<file path="config.mk">
export PLATFORM = ihp-sg13g2
export DESIGN_NAME = display_scan_ctrl
export DESIGN_NICKNAME = d
export VERILOG_FILES = /design/src/rtl/display_pkg.sv /design/src/rtl/seg7_encode.sv /design/src/rtl/display_scan_ctrl.sv
export SDC_FILE = /design/constraint.sdc
export NUM_CORES = 1
export LEC_CHECK = 0
export BUFFER_PORTS_ARGS = -buffer_cell sg13g2_buf_2
export CELL_PAD_IN_SITES_DETAIL_PLACEMENT = 1
export CELL_PAD_IN_SITES_GLOBAL_PLACEMENT = 1
export CORE_MARGIN = 22
export CORE_UTILIZATION = 48
export CTS_CLUSTER_DIAMETER = 150
export DETAILED_ROUTE_END_ITERATION = 10
export PLACE_DENSITY_LB_ADDON = 0.1
export SLEW_MARGIN = 20
export SYNTH_ARGS = -nofsm -noshare
export SYNTH_HDL_FRONTEND = slang
export SYNTH_SLANG_ARGS = --single-unit
</file>
<file path="constraint.sdc">
create_clock -name clk -period 2.75 [get_ports clk]
set_input_delay 0.825 -clock clk [delete_from_list [all_inputs] [get_ports clk]]
set_output_delay 0.825 -clock clk [all_outputs]
set_load 0.02 [all_outputs]
</file>
<file path="src/rtl/display_pkg.sv">
// Shared types and constants for the multiplexed six-digit clock display scanner.
package display_pkg;

  typedef enum logic {
    ST_BLANK,
    ST_DRIVE
  } scan_state_t;

  localparam int NUM_DIGITS = 6;

  localparam logic [6:0] SEG_DASH  = 7'h40;
  localparam logic [6:0] SEG_BLANK = 7'h00;

  // Element 0 is the pattern for digit 0; the concatenation is written from 9 down to 0
  localparam logic [9:0][6:0] SEG_DIGITS = {
    7'h6F, 7'h7F, 7'h07, 7'h7D, 7'h6D, 7'h66, 7'h4F, 7'h5B, 7'h06, 7'h3F
  };

  typedef struct packed {
    logic [4:0] hours;
    logic [5:0] minutes;
    logic [5:0] seconds;
  } time_snap_t;

  // Tens by threshold compare, ones by subtracting tens*10 in 4-bit modular arithmetic
  function automatic logic [7:0] split_decimal(input logic [5:0] value);
    logic [3:0] tens;
    logic [3:0] ones;
    if (value >= 6'd60)      tens = 4'd6;
    else if (value >= 6'd50) tens = 4'd5;
    else if (value >= 6'd40) tens = 4'd4;
    else if (value >= 6'd30) tens = 4'd3;
    else if (value >= 6'd20) tens = 4'd2;
    else if (value >= 6'd10) tens = 4'd1;
    else                     tens = 4'd0;
    ones = value[3:0] - tens * 4'd10;
    return {tens, ones};
  endfunction

endpackage

</file>
<file path="src/rtl/seg7_encode.sv">
// Seven-segment encoder: decimal digit to segments a..g, with a dash override.
module seg7_encode
  import display_pkg::*;
(
  input  logic [3:0] digit,
  input  logic       dash,
  output logic [6:0] segments
);

  always_comb begin
    segments = SEG_BLANK;
    if (dash) begin
      segments = SEG_DASH;
    end else if (digit <= 4'd9) begin
      segments = SEG_DIGITS[digit];
    end
  end

endmodule

</file>
<file path="src/rtl/display_scan_ctrl.sv">
// Six-digit HH:MM:SS display scanner with anti-ghosting blank gaps between digits.
// Optional macro DISPLAY_DP_BLINK_EN lights the decimal points of digits 2 and 4 on even seconds.
module display_scan_ctrl
  import display_pkg::*;
#(
  parameter int DIGIT_CYCLES = 50000,
  parameter int BLANK_CYCLES = 500
) (
  input  logic       clk,
  input  logic       reset,
  input  logic       en,
  input  logic [5:0] seconds,
  input  logic [5:0] minutes,
  input  logic [4:0] hours,
  output logic [5:0] digit_en,
  output logic [7:0] segment_out,
  output logic       frame_done
);

  localparam int CNT_MAX = (DIGIT_CYCLES > BLANK_CYCLES) ? DIGIT_CYCLES : BLANK_CYCLES;
  localparam int CNT_W   = $clog2(CNT_MAX + 1);
  localparam logic [CNT_W-1:0] DRIVE_LAST = CNT_W'(DIGIT_CYCLES - 1);
  localparam logic [CNT_W-1:0] BLANK_LAST = CNT_W'(BLANK_CYCLES - 1);
  localparam logic [2:0]       LAST_DIGIT = 3'(NUM_DIGITS - 1);

  scan_state_t      state, state_next;
  logic [CNT_W-1:0] cnt, cnt_next;
  logic [2:0]       digit_idx, digit_next;
  time_snap_t       snap, snap_next;
  logic             frame_next;
  logic [5:0]       digit_en_next;
  logic [7:0]       segment_next;
  logic [7:0]       sec_bcd, min_bcd, hr_bcd;
  logic             sec_bad, min_bad, hr_bad;
  logic [3:0]       cur_digit;
  logic             cur_dash;
  logic [6:0]       seg_bits;
  logic             dp_next;

  // Outputs are registered alongside the state so they switch on the same edge
  always_ff @(posedge clk) begin
    if (reset) begin
      state       <= ST_BLANK;
      cnt         <= '0;
      digit_idx   <= '0;
      snap        <= '0;
      digit_en    <= '0;
      segment_out <= '0;
      frame_done  <= 1'b0;
    end else begin
      state       <= state_next;
      cnt         <= cnt_next;
      digit_idx   <= digit_next;
      snap        <= snap_next;
      digit_en    <= digit_en_next;
      segment_out <= segment_next;
      frame_done  <= frame_next;
    end
  end

  always_comb begin
    state_next = state;
    cnt_next   = cnt + 1'b1;
    digit_next = digit_idx;
    snap_next  = snap;
    frame_next = 1'b0;
    if (!en) begin
      state_next = ST_BLANK;
      cnt_next   = '0;
      digit_next = '0;
    end else begin
      case (state)
        ST_BLANK: begin
          if (cnt == BLANK_LAST) begin
            state_next = ST_DRIVE;
            cnt_next   = '0;
            if (digit_idx == 3'd0) begin
              snap_next = '{hours: hours, minutes: minutes, seconds: seconds};
            end
          end
        end
        default: begin
          if (cnt == DRIVE_LAST) begin
            state_next = ST_BLANK;
            cnt_next   = '0;
            if (digit_idx == LAST_DIGIT) begin
              digit_next = '0;
              frame_next = 1'b1;
            end else begin
              digit_next = digit_idx + 3'd1;
            end
          end
        end
      endcase
    end
  end

  // Decode from the next-cycle snapshot so digit 0 shows the value captured on the same edge
  assign sec_bcd = split_decimal(snap_next.seconds);
  assign min_bcd = split_decimal(snap_next.minutes);
  assign hr_bcd  = split_decimal({1'b0, snap_next.hours});
  assign sec_bad = snap_next.seconds > 6'd59;
  assign min_bad = snap_next.minutes > 6'd59;
  assign hr_bad  = snap_next.hours > 5'd23;

  always_comb begin
    cur_digit = 4'd0;
    cur_dash  = 1'b0;
    case (digit_next)
      3'd0: begin cur_digit = sec_bcd[3:0]; cur_dash = sec_bad; end
      3'd1: begin cur_digit = sec_bcd[7:4]; cur_dash = sec_bad; end
      3'd2: begin cur_digit = min_bcd[3:0]; cur_dash = min_bad; end
      3'd3: begin cur_digit = min_bcd[7:4]; cur_dash = min_bad; end
      3'd4: begin cur_digit = hr_bcd[3:0];  cur_dash = hr_bad;  end
      default: begin cur_digit = hr_bcd[7:4]; cur_dash = hr_bad; end
    endcase
  end

  seg7_encode u_seg7 (
    .digit    (cur_digit),
    .dash     (cur_dash),
    .segments (seg_bits)
  );

`ifdef DISPLAY_DP_BLINK_EN
  assign dp_next = ((digit_next == 3'd2) || (digit_next == 3'd4)) &&
                   !snap_next.seconds[0] && !sec_bad;
`else
  assign dp_next = 1'b0;
`endif

  always_comb begin
    digit_en_next = '0;
    segment_next  = '0;
    if (state_next == ST_DRIVE) begin
      digit_en_next = 6'b000001 << digit_next;
      segment_next  = {dp_next, seg_bits};
    end
  end

endmodule

</file>
* Yosys cells after proc, flatten, opt, wreduce, memory -nomap -nowiden
Memories as Yosys holds them, arrays and structs flattened. Index checks and enable logic that the tools add are counted.
Cells by class: add/subtract/negate cells 5, multipliers 3, $lt $le $gt $ge 20, equal/unequal tests 7, shifts and indexed selects 1, mux-type cells 36, bitwise operators 5, reductions and logical operators 8
Operator list (count):
- 2-to-1 mux 17 bit | 4
- 2-to-1 mux 16 bit | 3
- >= comparator 6 bit, second input constant | 6
- 2-to-1 mux 3 bit | 10
- >= comparator 6 x 5 -> 1 bit, second input constant | 4
- 2-to-1 mux 7 bit | 3
- one-hot mux 4 bit (5 select lines) | 1
- adder 16 x 1 -> 16 bit, second input constant | 1
- == test 16 bit, second input constant | 1
- == test 16 x 9 -> 1 bit, second input constant | 1
- >= comparator 6 x 4 -> 1 bit, second input constant | 2
- greater-than comparator 6 bit, second input constant | 2
- multiplier 4 x 3 -> 3 bit, second input constant | 3
- 2-to-1 mux 2 bit | 6
- subtractor 4 bit | 3
- >= comparator 5 bit, second input constant | 2
- 2-to-1 mux 1 bit | 8
- OR reduction 2 bit | 4
- OR reduction 4 bit | 2
- == test 3 x 2 -> 1 bit, second input constant | 2
- == test 3 bit, second input constant | 2
- logical NOT 3 bit | 2
- left shift 1 x 3 -> 6 bit, first input constant | 1
- >= comparator 5 x 4 -> 1 bit, second input constant | 1
- 7 further kinds | 11
Storage, ports and cells: flip-flop bits (word level) 52, ROM bits 112, input bits 20, logic and storage cells 97, memories 1
Memories:
- (name not given) | depth 16, bits a word 7, rd ports 1, clocked after memory_dff 0, wr ports 0, RTL line seg7_encode.sv:15 | segments = SEG_DIGITS[digit];

* Logic depth before layout (Yosys ltp)
Gate-level depths: netlist (run 1).
depth in word-level cells 19, depth in mapped cells 14

* Modules after synthesis
Synthesis (run 1) repeated with hierarchy kept, for this count alone.
Second synthesis, totals: cell total of the unflattened synthesis 479, area, all modules 6818.3 um^2
Modules (own cells, without submodules):
- display_scan_ctrl | instances 1, cells each 451, area each 6506.2 um^2, sequential area each 2498.4 um^2
- seg7_encode | instances 1, cells each 28, area each 312.1 um^2, sequential area each 0.0 um^2

* Worst setup path before layout (run 1)
No wires, ideal clock.
kind input -> register, start input en, end register segment_out[3], arrival 2235 ps, required time 2611 ps, setup slack 377 ps, stages 11, cells stage by stage nand3_1 -> nor3_2 -> buf_8 -> mux2_1 -> xnor2_1 -> xnor2_1 -> a221oi_1 -> o21ai_1 -> buf_4 -> xnor2_1 -> a221oi_1
Between the ends: word-level cells in the longest chain between the ends 14, elaborated cells between the ends (all ways) 57, classes of those cells add/sub: 3; mul: 3; order compare: 19; eq/ne: 4; mux: 21; bitwise: 2; reduce/logical: 4; memory: 1
Ends and longest elaborated chain:
- start, declared | RTL line display_scan_ctrl.sv:11 | input logic en,
- 2-to-1 mux 17 bit | RTL line display_scan_ctrl.sv:67 | if (!en) begin
- >= comparator 6 x 4 -> 1 bit | RTL line display_pkg.sv:34 | else if (value >= 6'd10) tens = 4'd1;
- 2-to-1 mux 1 bit | RTL line display_pkg.sv:34
- 2-to-1 mux 2 bit | RTL line display_pkg.sv:33 | else if (value >= 6'd20) tens = 4'd2;
- 2-to-1 mux 2 bit | RTL line display_pkg.sv:32 | else if (value >= 6'd30) tens = 4'd3;
- 2-to-1 mux 3 bit | RTL line display_pkg.sv:31 | else if (value >= 6'd40) tens = 4'd4;
- 2-to-1 mux 3 bit | RTL line display_pkg.sv:30 | else if (value >= 6'd50) tens = 4'd5;
- 2-to-1 mux 3 bit | RTL line display_pkg.sv:29 | if (value >= 6'd60) tens = 4'd6;
- multiplier 4 x 3 -> 3 bit | RTL line display_pkg.sv:36 | ones = value[3:0] - tens * 4'd10;
- subtractor 4 bit | RTL line display_pkg.sv:36
- one-hot mux 4 bit (5 select lines) | RTL line display_scan_ctrl.sv:109 | case (digit_next)
- <= comparator 4 bit | RTL line seg7_encode.sv:14 | end else if (digit <= 4'd9) begin
- NOT 1 bit (no source line)
- OR reduction 4 bit (no source line)
- end signal, assigned | RTL line display_scan_ctrl.sv:56 | segment_out <= segment_next;
- end, declared | RTL line display_scan_ctrl.sv:16 | output logic [7:0] segment_out,
Several ways; a longest one is shown, not always the timed one. The select of a mux whose other input is x is not followed. A chain may end at the register's enable or synchronous reset.

* Worst setup path after layout (run 1)
Same ends and word-level chain as after synthesis.

==> results of run 1 <==
## power by group through the flow
stage               sequential [uW]  clock [uW]  combinational [uW]
finish                         1000         292                67.3
detailed placement             1020           0                65.7
global route                   1000         327                76.2
global placement               1020           0                63.9
CTS                            1000         301                65.9
floorplan                      1010           0                44.3
## per-stage QoR
step	instance area [um^2]	worst slack, ns	total power, uW	util (%)	setup TNS [ns]
floorplan	7460	0.377	1060	-	0
global placement	7590	-0.00152	1080	53.4	-0.00152
detailed placement	7590	-0.100	1080	53.4	-0.558
CTS	7750	0.118	1370	54.5	0
global route	7750	0.0128	1400	54.5	0
finish	7750	0.171	1360	54.5	0
## worst max path at each step
stage                     depth (start not counted)                         to  from  slack, ns
after floorplan                                  11  segment_out[3]$_SDFF_PP0_    en       0.38
after global placement                           11  segment_out[3]$_SDFF_PP0_    en     -0.002
after detailed placement                         12  segment_out[1]$_SDFF_PP0_    en      -0.10
after CTS                                        12  segment_out[1]$_SDFF_PP0_    en       0.12
after global routing                             12  segment_out[3]$_SDFF_PP0_    en       0.01
final                                            12  segment_out[3]$_SDFF_PP0_    en       0.17
## sequential cells by signal, summed over array words and instances (netlist names)
register	count
cnt	16
segment_out	7
state	1
digit_idx	3
digit_en	6
snap	17
frame_done	1
## cell families (layout without fill, tap and decap cells)
| logic type | after synthesis | count (layout) | share of synthesized area, % |
|---|---|---|---|
| multiplexers | 33 | 33 | 8.47 |
| XOR/XNOR | 28 | 28 | 5.73 |
| AO/OA/AOI/OAI | 84 | 84 | 12.1 |
| flip-flops | 51 | 51 | 35.2 |
| other | 2 | 52 | 0.205 |
| AND/OR/NAND/NOR | 242 | 242 | 30.8 |
| buffers and inverters | 63 | 103 | 7.52 |
## worst max-delay path, cell delays in order
cell	delay [ns]
buf_2	0.09
nand3_1	0.12
nor4_2	0.25
buf_2	0.18
buf_2	0.15
mux2_1	0.18
nand2b_1	0.05
nand4_1	0.18
a221oi_1	0.28
nand2_1	0.15
nor2_1	0.12
a221oi_1	0.10
## cell usage in the layout (no fill, tap or decap), drive strengths merged, types with 13 or more instances in the layout
cell type	netlist	final
buf	39	74
nor2	59	59
dfrbpq	51	51
tiehi	1	51
nand2	36	36
mux2	33	33
nor2b	31	31
a21oi	31	31
nand2b	30	30
inv	24	29
o21ai	28	28
xnor2	20	20
nand3	19	19
nor3	14	14
nand4	13	13
## routing by layer
| layer | vias to the layer above | part of all wire, % |
|---|---|---|
| Metal1 | 1873 | - |
| Metal2 | 1587 | 52 |
| Metal3 | 53 | 45 |
| Metal4 | 0 | 2.2 |
| Metal5 | - | 0 |
## final cells by class
type | count | area [um^2]
fill | 1051 | 6480
multi-input combinational | 387 | 4050
sequential | 51 | 2500
timing repair buffer | 65 | 539
tie | 52 | 377
clock buffer | 9 | 131
inverter | 24 | 131
clock inverter | 5 | 27.2
==> results_dict.tcl, run 1 <==
set metrics [dict create \
    antenna_cells 0 \
    vias 3513 \
    relSlewSlack_pct 84.6 \
    power_frac_comb_pct 4.9 \
    die_h_um 166 \
    clock_latency_ns 0.23 \
    rrSetupSlack_ns 0.34 \
    cts_hold_buf 0 \
    initial_utilization_pct 49.9 \
    rsz0062_at_grt "no" \
    busiest_layer "Metal2" \
    dp_hpwl_um 11900 \
    synth_seq_cells 51 \
    synth_top_area_cell "dfrbpq_1" \
    ctsLongestPathBuffers 2 \
    clock_power_share_pct 21.4 \
    worst_slew_pin_slew_ns 0.385 \
    grt_overflow 0 \
    grt_util_all_layers_pct 7.53 \
    layout_min_cycle_time_ns 2.58 \
    clkTransAtPathRegs_ns 0.06 \
    swShare_pct 15.4 \
    nWellTaps 0 \
    power_frac_seq_pct 73.6 \
    power.leakage_uw 0.369 \
    cts_setup_buffers 0 \
    synth_top_area_share_pct 35.2 \
    synthDistinctLibCells 35 \
    switchingPower_uw 210 \
    synth_area_mm2 0.00709 \
    metal2_usage_pct 18.9 \
    syn_to_final_growth_pct 9.26 \
    irDropWorstVdd_uv 2010 \
    cts_tree "done" \
    slew_viol_final 0 \
    r2r-end "segment_out[3]$_SDFF_PP0_" \
    setup_viol 0 \
    final_cells 593 \
    finalHoldViolCount 0 \
    cp-start-kind "input port" \
    power_density_mw_per_mm2 176 \
    drc 0 \
    fin_nets 610 \
    design.core.area_mm2 0.0142 \
    criticalPathCategory "in -> reg" \
    min_path_cells 2 \
    io_pins 35 \
    maxCapViolations 0 \
    hold_slack_ns 0.317 \
    yosysWarnings 1 \
    seq_area_frac_synth_pct 35.2 \
    synthTopCellsByCount "nor2_1, dfrbpq_1, nand2_1" \
    hp-start "snap[6]$_SDFF_PP0_" \
    synth.area.top_cells "dfrbpq_1, mux2_1, nor2_1, xnor2_1, a21oi_1" \
    grt_max_degree 9 \
    status "finished clean" \
    hold_path_end "snap[6]$_SDFF_PP0_" \
    via_per_inst 5.92 \
    syn_inst 503 \
    max_freq_mhz 388 \
    routed_wl_um 14700 \
    cts.sinks 51 \
    rows 31 \
    antenna_found_initial 0 \
    synth_flop_cell "dfrbpq_1" \
    wl_metal2_um 7680 \
    ant_nets 0 \
    dr_wl_metal4_um 317 \
    drt_iter0_markers 166 \
    wl_metal3_um 6650 \
    gp_congestion 0.514 \
    finalCritPeriodShare_pct 93.8 \
    cts-buffers-inserted 9 \
    dp_cells 579 \
    crit_fanout 8 \
    die_w_um 166 \
    syn_avg_cell_area_um2 14.1 \
    wl_per_cell_um 24.7 \
    die_area_mm2 0.0274 \
    globalRoutemetal3Util_pct 11.9 \
    grt.metal4_usage_pct 0.102 \
    hold_class "reg -> reg" \
    p_int_uw 1150 \
    synth.most_common_cell "nor2_1" \
    port-buffer-count 33 \
    grt_pass1_vias 3775 \
    critPathRequiredTime_ns 2.84 \
    drive_gt1_share_pct 8.94 \
    reg2reg_from "cnt[2]$_SDFF_PP0_" \
    endpoint_kind "register" \
    first_pass_iters 4 \
    post_cts_resized 0 \
    grt_pass1_wl_um 23700 \
    cp.arrival_ns 2.67 \
    htreeDepth 3 \
    drv_fanout 0 \
    cts_root_buffer "buf_4" \
    reg2reg_depth 12 \
    skew_ns 0.00856 \
]
Note: power is estimated with default switching activity, not from simulation.
==> inputs of run 2 (changes only) <==
Clock period 2.75 ns to 2.65 ns, I/O delays scaled along.
==> run 2 against run 1 <==
Compared with the run above:
- via count rose by 1.8%
- setup slack improved by 0.037 ns
- first-iteration DRC count fell by 8.4%
- clock skew rose by 0.0075 ns
- total power rose by 4.6%
- die area did not move
- routed wire length rose by 5.7%
- non-clock buffer count rose by 4
- combinational power rose by 5.6%
- register-to-register slack got worse by 0.08 ns
- clock-buffer cell count did not move
- design area rose by 0.37%
- largest cell class unchanged
==> results_dict.tcl, run 2 (same netlist as run 1, synthesis figures left out) <==
set metrics [dict create \
    skew_ns 0.0161 \
    maxCapViolations 0 \
    post_cts_resized 0 \
    cts_root_buffer "buf_4" \
    die_h_um 166 \
    syn_to_final_growth_pct 9.67 \
    power_density_mw_per_mm2 183 \
    io_pins 35 \
    wl_metal2_um 8210 \
    cpMaxStageDelayCell "nor4_2" \
    crit_fanout 8 \
    finalSetupTns_ns 0 \
    drv_fanout 0 \
    routed_wl_um 15500 \
    clock_latency_ns 0.25 \
    stdcell_area_mm2 0.00778 \
    drive_gt1_share_pct 8.88 \
    relSlewSlack_pct 83.9 \
    cts_tree "done" \
    ctsLongestPathBuffers 2 \
    wl_metal3_um 6970 \
    final_cells 597 \
    power.leakage_uw 0.366 \
    gp_congestion 0.509 \
    fin_nets 614 \
    status "finished clean" \
    crit_buf_inv 4 \
    drc 0 \
    highest_layer "Metal4" \
    cts-buffers-inserted 9 \
    top_regs "snap x17, cnt x16, segment_out x7" \
    endpoint_kind "register" \
    critPathRequiredTime_ns 2.73 \
    dr_wl_metal4_um 302 \
    setup_viol 0 \
    rrSetupSlack_ns 0.26 \
    layout_min_cycle_time_ns 2.44 \
    ant_nets 0 \
    largest_reg_flops 17 \
    hold_slack_ns 0.349 \
    die_w_um 166 \
    slew_viol_final 0 \
    final_common_cell "nor2_1" \
    placed_area_mm2 0.00762 \
    grt_pass1_wl_um 24900 \
    mostFrequentLayoutCells "nor2_1, dfrbpq_1, tiehi" \
    via_per_inst 5.99 \
    antenna_found_initial 0 \
    criticalPathCategory "in -> reg" \
    design.core.area_mm2 0.0142 \
    grt_pass1_vias 3829 \
    rows 31 \
    finalCritPeriodShare_pct 92.1 \
    dp_cells 583 \
    cts_setup_buffers 0 \
    wl_per_cell_um 25.9 \
    cts_hold_buf 0 \
    die_area_mm2 0.0274 \
    rsz0062_at_grt "no" \
    clkTransAtPathRegs_ns 0.04 \
    worst_slew_pin_slew_ns 0.403 \
    cp-start-kind "input port" \
    top_register "snap" \
    grt_max_degree 9 \
    crit_path_max_incr_delay_ns 0.24 \
    path_cells "buf_2 > nand3_1 > nor4_2 > buf_2 > buf_1 > buf_1 > mux2_1 > a21oi_1 > a21oi_1 > o21ai_1 > o21ai_1 > nor2_1 > a221oi_1" \
    grt_overflow 0 \
    final_core_utilization_pct 54.7 \
    dp_hpwl_um 12700 \
    grt_util_all_layers_pct 8.11 \
    drt_iter0_markers 152 \
    cts.sinks 51 \
    max_freq_mhz 410 \
    vias 3576 \
    irDropWorstVdd_uv 2070 \
    first_pass_iters 4 \
    hold_class "reg -> reg" \
    nWellTaps 0 \
    cp.arrival_ns 2.52 \
    port-buffer-count 33 \
    antenna_cells 0 \
    initial_utilization_pct 49.9 \
    finalHoldViolCount 0 \
    path_delay_family "buffers and inverters" \
    htreeDepth 3 \
]
==> run 2: cell types whose count changed in the layout (fill, tap and decap cells not counted), sizes merged <==
cell and change:
buf +4
==> run 2: worst register-to-register path, delay by kind of cell (launching register included) <==
| kind | cells | stage delay, ns |
|---|---|---|
| compound gates | 5 | 0.55 |
| buf+inv | 3 | 0.53 |
| flops | 1 | 0.24 |
| mux | 1 | 0.15 |
| simple gates | 4 | 0.77 |
==> run 2: metal layers <==
metal   vias to the layer above  track usage [%]
Metal5                        -                0
Metal4                        0                0
Metal3                       54             12.8
Metal2                     1649             20.5
Metal1                     1873                -
==> run 2: per-stage QoR <==
stage / power (uW) / worst slack [ns]
global placement: 1120 / 0.0651
floorplan: 1100 / 0.307
global route: 1470 / 0.0411
detailed placement: 1120 / -0.0275
CTS: 1430 / 0.207
finish: 1420 / 0.209
==> run 2: report_power, final <==
group          internal, uW  switching, uW
combinational          25.0           46.0
clock                   131            181
sequential             1040           1.74
total                  1190            229
==> run 2: area by class of cell <==
cell class / count / area (um^2)
Multi-Input combinational cell: 387 / 4050
Fill cell: 1050 / 6450
Clock inverter: 5 / 27.2
Tie cell: 52 / 377
Inverter: 24 / 131
Clock buffer: 9 / 131
Timing Repair Buffer: 69 / 568
Sequential cell: 51 / 2500
==> run 2: final timing paths <==
| path | startpoint | to | depth (start not counted) |
|---|---|---|---|
| setup reg to reg | cnt[2]$_SDFF_PP0_ | segment_out[3]$_SDFF_PP0_ | 13 |
| hold reg to reg | snap[6]$_SDFF_PP0_ | snap[6]$_SDFF_PP0_ | 2 |
| hold / removal | snap[6]$_SDFF_PP0_ | snap[6]$_SDFF_PP0_ | 2 |
| setup / recovery | en | segment_out[3]$_SDFF_PP0_ | 13 |
==> inputs of run 3 (changes only) <==
Settings changed: CELL_PAD_IN_SITES_DETAIL_PLACEMENT 1 to unset, CELL_PAD_IN_SITES_GLOBAL_PLACEMENT 1 to unset, CORE_UTILIZATION 48 to 60, GPL_TIMING_DRIVEN set to 0, PLACE_DENSITY set to 0.81, PLACE_DENSITY_LB_ADDON 0.1 to unset, SYNTH_HIERARCHICAL set to 1.
==> run 3 against run 2 <==
Compared with the run above:
- the run now ends with setup timing unresolved
- sequential cell count did not move
- critical path type unchanged
- design area rose by 8.4%
- worst hold slack got worse by 0.023 ns
- die area fell by 17%
- core utilization rose by 20 points
- setup slack got worse by 0.25 ns
- final cell count rose by 6.0%
- synthesized cell count fell by 4.8%
==> results_dict.tcl, run 3 <==
set metrics [dict create \
    skew_ns 0.0200 \
    synthXorXnorAreaFrac_pct 5.54 \
    first_pass_iters 5 \
    finalCritPeriodShare_pct 102 \
    reg2reg_from "cnt[2]$_SDFF_PP0_" \
    irDropWorstVdd_uv 1840 \
    hold_class "reg -> reg" \
    cpMaxStageDelayCell "nand4_1" \
    cts_hold_buf 0 \
    gp_congestion 0.497 \
    crit_buf_inv 9 \
    grt_max_degree 9 \
    failed_checks "setup timing" \
    clock_latency_ns 0.25 \
    layout_min_cycle_time_ns 2.70 \
    criticalPathCategory "in -> reg" \
    rsz0062_at_grt "yes" \
    synth-compound-area-share_pct 11.2 \
    power.leakage_uw 0.225 \
    antenna_cells 0 \
    status "complete, but fails checks" \
    wl_metal2_um 7500 \
    crit_path_max_incr_delay_ns 0.22 \
    seq_area_frac_synth_pct 36.6 \
    hold_path_end "cnt[0]$_SDFF_PP0_" \
    path_cells "buf_16 > inv_8 > nor3_2 > buf_2 > nand4_1 > buf_4 > buf_1 > buf_4 > o21ai_1 > xor2_1 > a22oi_1 > nand4_1 > buf_8 > buf_8 > nor2_2 > buf_1 > a221oi_1 > or2_1 > and2_1" \
    synth_top_area_share_pct 36.6 \
    drive_gt1_share_pct 14.4 \
    synthSimpleGateAreaFrac_pct 31.3 \
    antenna_found_initial 0 \
    largest_reg_flops 17 \
    min_path_cells 1 \
    rrSetupSlack_ns 0 \
    power_uw 1430 \
    design.core.area_mm2 0.0112 \
    drt_iter0_markers 398 \
    top_register "snap" \
    setup_viol 4 \
    worst_slew_pin_slew_ns 0.321 \
    dr_wl_metal4_um 1280 \
    die_h_um 151 \
    final_cells 633 \
    drc 0 \
    r2r-end "segment_out[6]$_SDFF_PP0_" \
    vias 3853 \
    synth_comb_area_leader "simple AND/OR/NAND/NOR gates" \
    cp-start-kind "input port" \
    grt_util_all_layers_pct 8.74 \
    grt_pass1_wl_um 22600 \
    dp_cells 583 \
    via_per_inst 6.09 \
    cts_tree "done" \
    final_common_cell "buf_1" \
    die_w_um 151 \
    synth.most_common_cell "dfrbpq_1" \
    drv_fanout 0 \
    syn_inst 479 \
    yosysWarnings 4 \
    cp.arrival_ns 2.83 \
    mostFrequentLayoutCells "buf_1, dfrbpq_1, tiehi" \
    maxCapViolations 0 \
    fin_nets 650 \
    synth_seq_cells 51 \
    ant_nets 0 \
    synth.mux.area_fraction_pct 7.74 \
    synthTopCellsByCount "dfrbpq_1, nor2_1, o21ai_1" \
    wl_metal3_um 5980 \
    cts_root_buffer "buf_4" \
    synth_area_mm2 0.00682 \
    n_fill_cell 516 \
    port-buffer-count 29 \
    highest_layer "Metal5" \
    path_delay_family "buffers and inverters" \
    endpoint_kind "register" \
    critPathRequiredTime_ns 2.78 \
    cts.sinks 51 \
    synth.area.top_cells "dfrbpq_1, mux2_1, o21ai_1, nor2_1, nor2b_1" \
    clkTransAtPathRegs_ns 0.05 \
    cts-buffers-inserted 9 \
    grt_pass1_vias 3627 \
    die_area_mm2 0.0227 \
    initial_utilization_pct 60.7 \
    dp_hpwl_um 10700 \
    syn_avg_cell_area_um2 14.2 \
    grt_overflow 0 \
    htreeDepth 3 \
    nWellTaps 0 \
    routed_wl_um 14800 \
    max_freq_mhz 371 \
    ctsLongestPathBuffers 2 \
    relSlewSlack_pct 87.2 \
    top_regs "snap x17, cnt x16, segment_out x7" \
    synth_top_area_cell "dfrbpq_1" \
    io_pins 35 \
    syn_to_final_growth_pct 23.7 \
    rows 28 \
    crit_fanout 8 \
    slew_viol_final 0 \
    reg2reg_depth 18 \
    synthDistinctLibCells 37 \
    hp-start "cnt[0]$_SDFF_PP0_" \
    timing.final.ws_setup_ns -0.0461 \
    synth_flop_cell "dfrbpq_1" \
    finalHoldViolCount 0 \
    power_density_mw_per_mm2 169 \
    wl_per_cell_um 23.3 \
]
==> run 3: cell count changes after synthesis, sizes merged, moves of 5 or more <==
cell,before,now
o21ai,28,35
xnor2,20,15
and2,10,15
nand2b,30,15
nor2,59,44
a21oi,31,22
nor3,14,26
a21o,11,5
nand3b,10,1
==> run 3: power breakdown <==
group	total (uW)	switching [uW]	internal [uW]
logic	70.3	44.6	25.6
clock network	318	186	131
registers	1040	1.05	1040
total	1430	232	1190
==> run 3: logic make-up (layout without fill, tap and decap cells) <==
family	Yosys count	in the layout
simple gates	235	235
compound gates	76	76
buf+inv	60	164
flops	51	51
mux	29	29
xor+xnor	26	26
other cells	2	52
==> run 3: cell type report <==
type / instances / area [um^2] / area share [%]
timing repair buffer: 91 / 953 / 11.3
multi-input combinational: 366 / 3850 / 45.6
clock buffer: 9 / 131 / 1.55
buffer: 36 / 463 / 5.48
inverter: 23 / 138 / 1.63
sequential: 51 / 2500 / 29.6
clock inverter: 5 / 27.2 / 0.323
tie: 52 / 377 / 4.47
==> run 3: what timing repair did <==
action,CTS,global route
pin swaps,12,17
gates resized for setup,37,20
setup endpoints to repair,7,7
setup buffers,23,15
==> run 3: worst max-delay path by stage <==
stage / startpoint / to / slack [ns] / cells past startpoint
floorplan: en / segment_out[5]$_SDFF_PP0_ / 0.02 / 15
finish: en / segment_out[6]$_SDFF_PP0_ / -0.05 / 19
global placement: en / segment_out[5]$_SDFF_PP0_ / -0.30 / 15
detailed placement: en / segment_out[6]$_SDFF_PP0_ / -0.97 / 20
CTS: en / segment_out[6]$_SDFF_PP0_ / -0.05 / 20
global route: cnt[0]$_SDFF_PP0_ / segment_out[0]$_SDFF_PP0_ / -0.10 / 18
==> run 3: per-layer routing <==
metal,vias to the layer above,track usage (%)
Metal1,1938,-
Metal2,1698,22.7
Metal3,215,12.7
Metal4,2,0.882
Metal5,-,0
==> run 3: metrics by stage <==
stage	hold WS (ns)	TNS (ns)	util (%)	worst slack [ns]	instance area, um^2
global route	0.355	-0.394	75.1	-0.103	8440
CTS	0.334	-0.181	73.3	-0.0465	8230
finish	0.326	-0.108	75.1	-0.0461	8440
floorplan	0.281	0	-	0.0215	7190
detailed placement	0.316	-6.32	68.0	-0.972	7630
global placement	0.308	-1.66	66.4	-0.298	7450
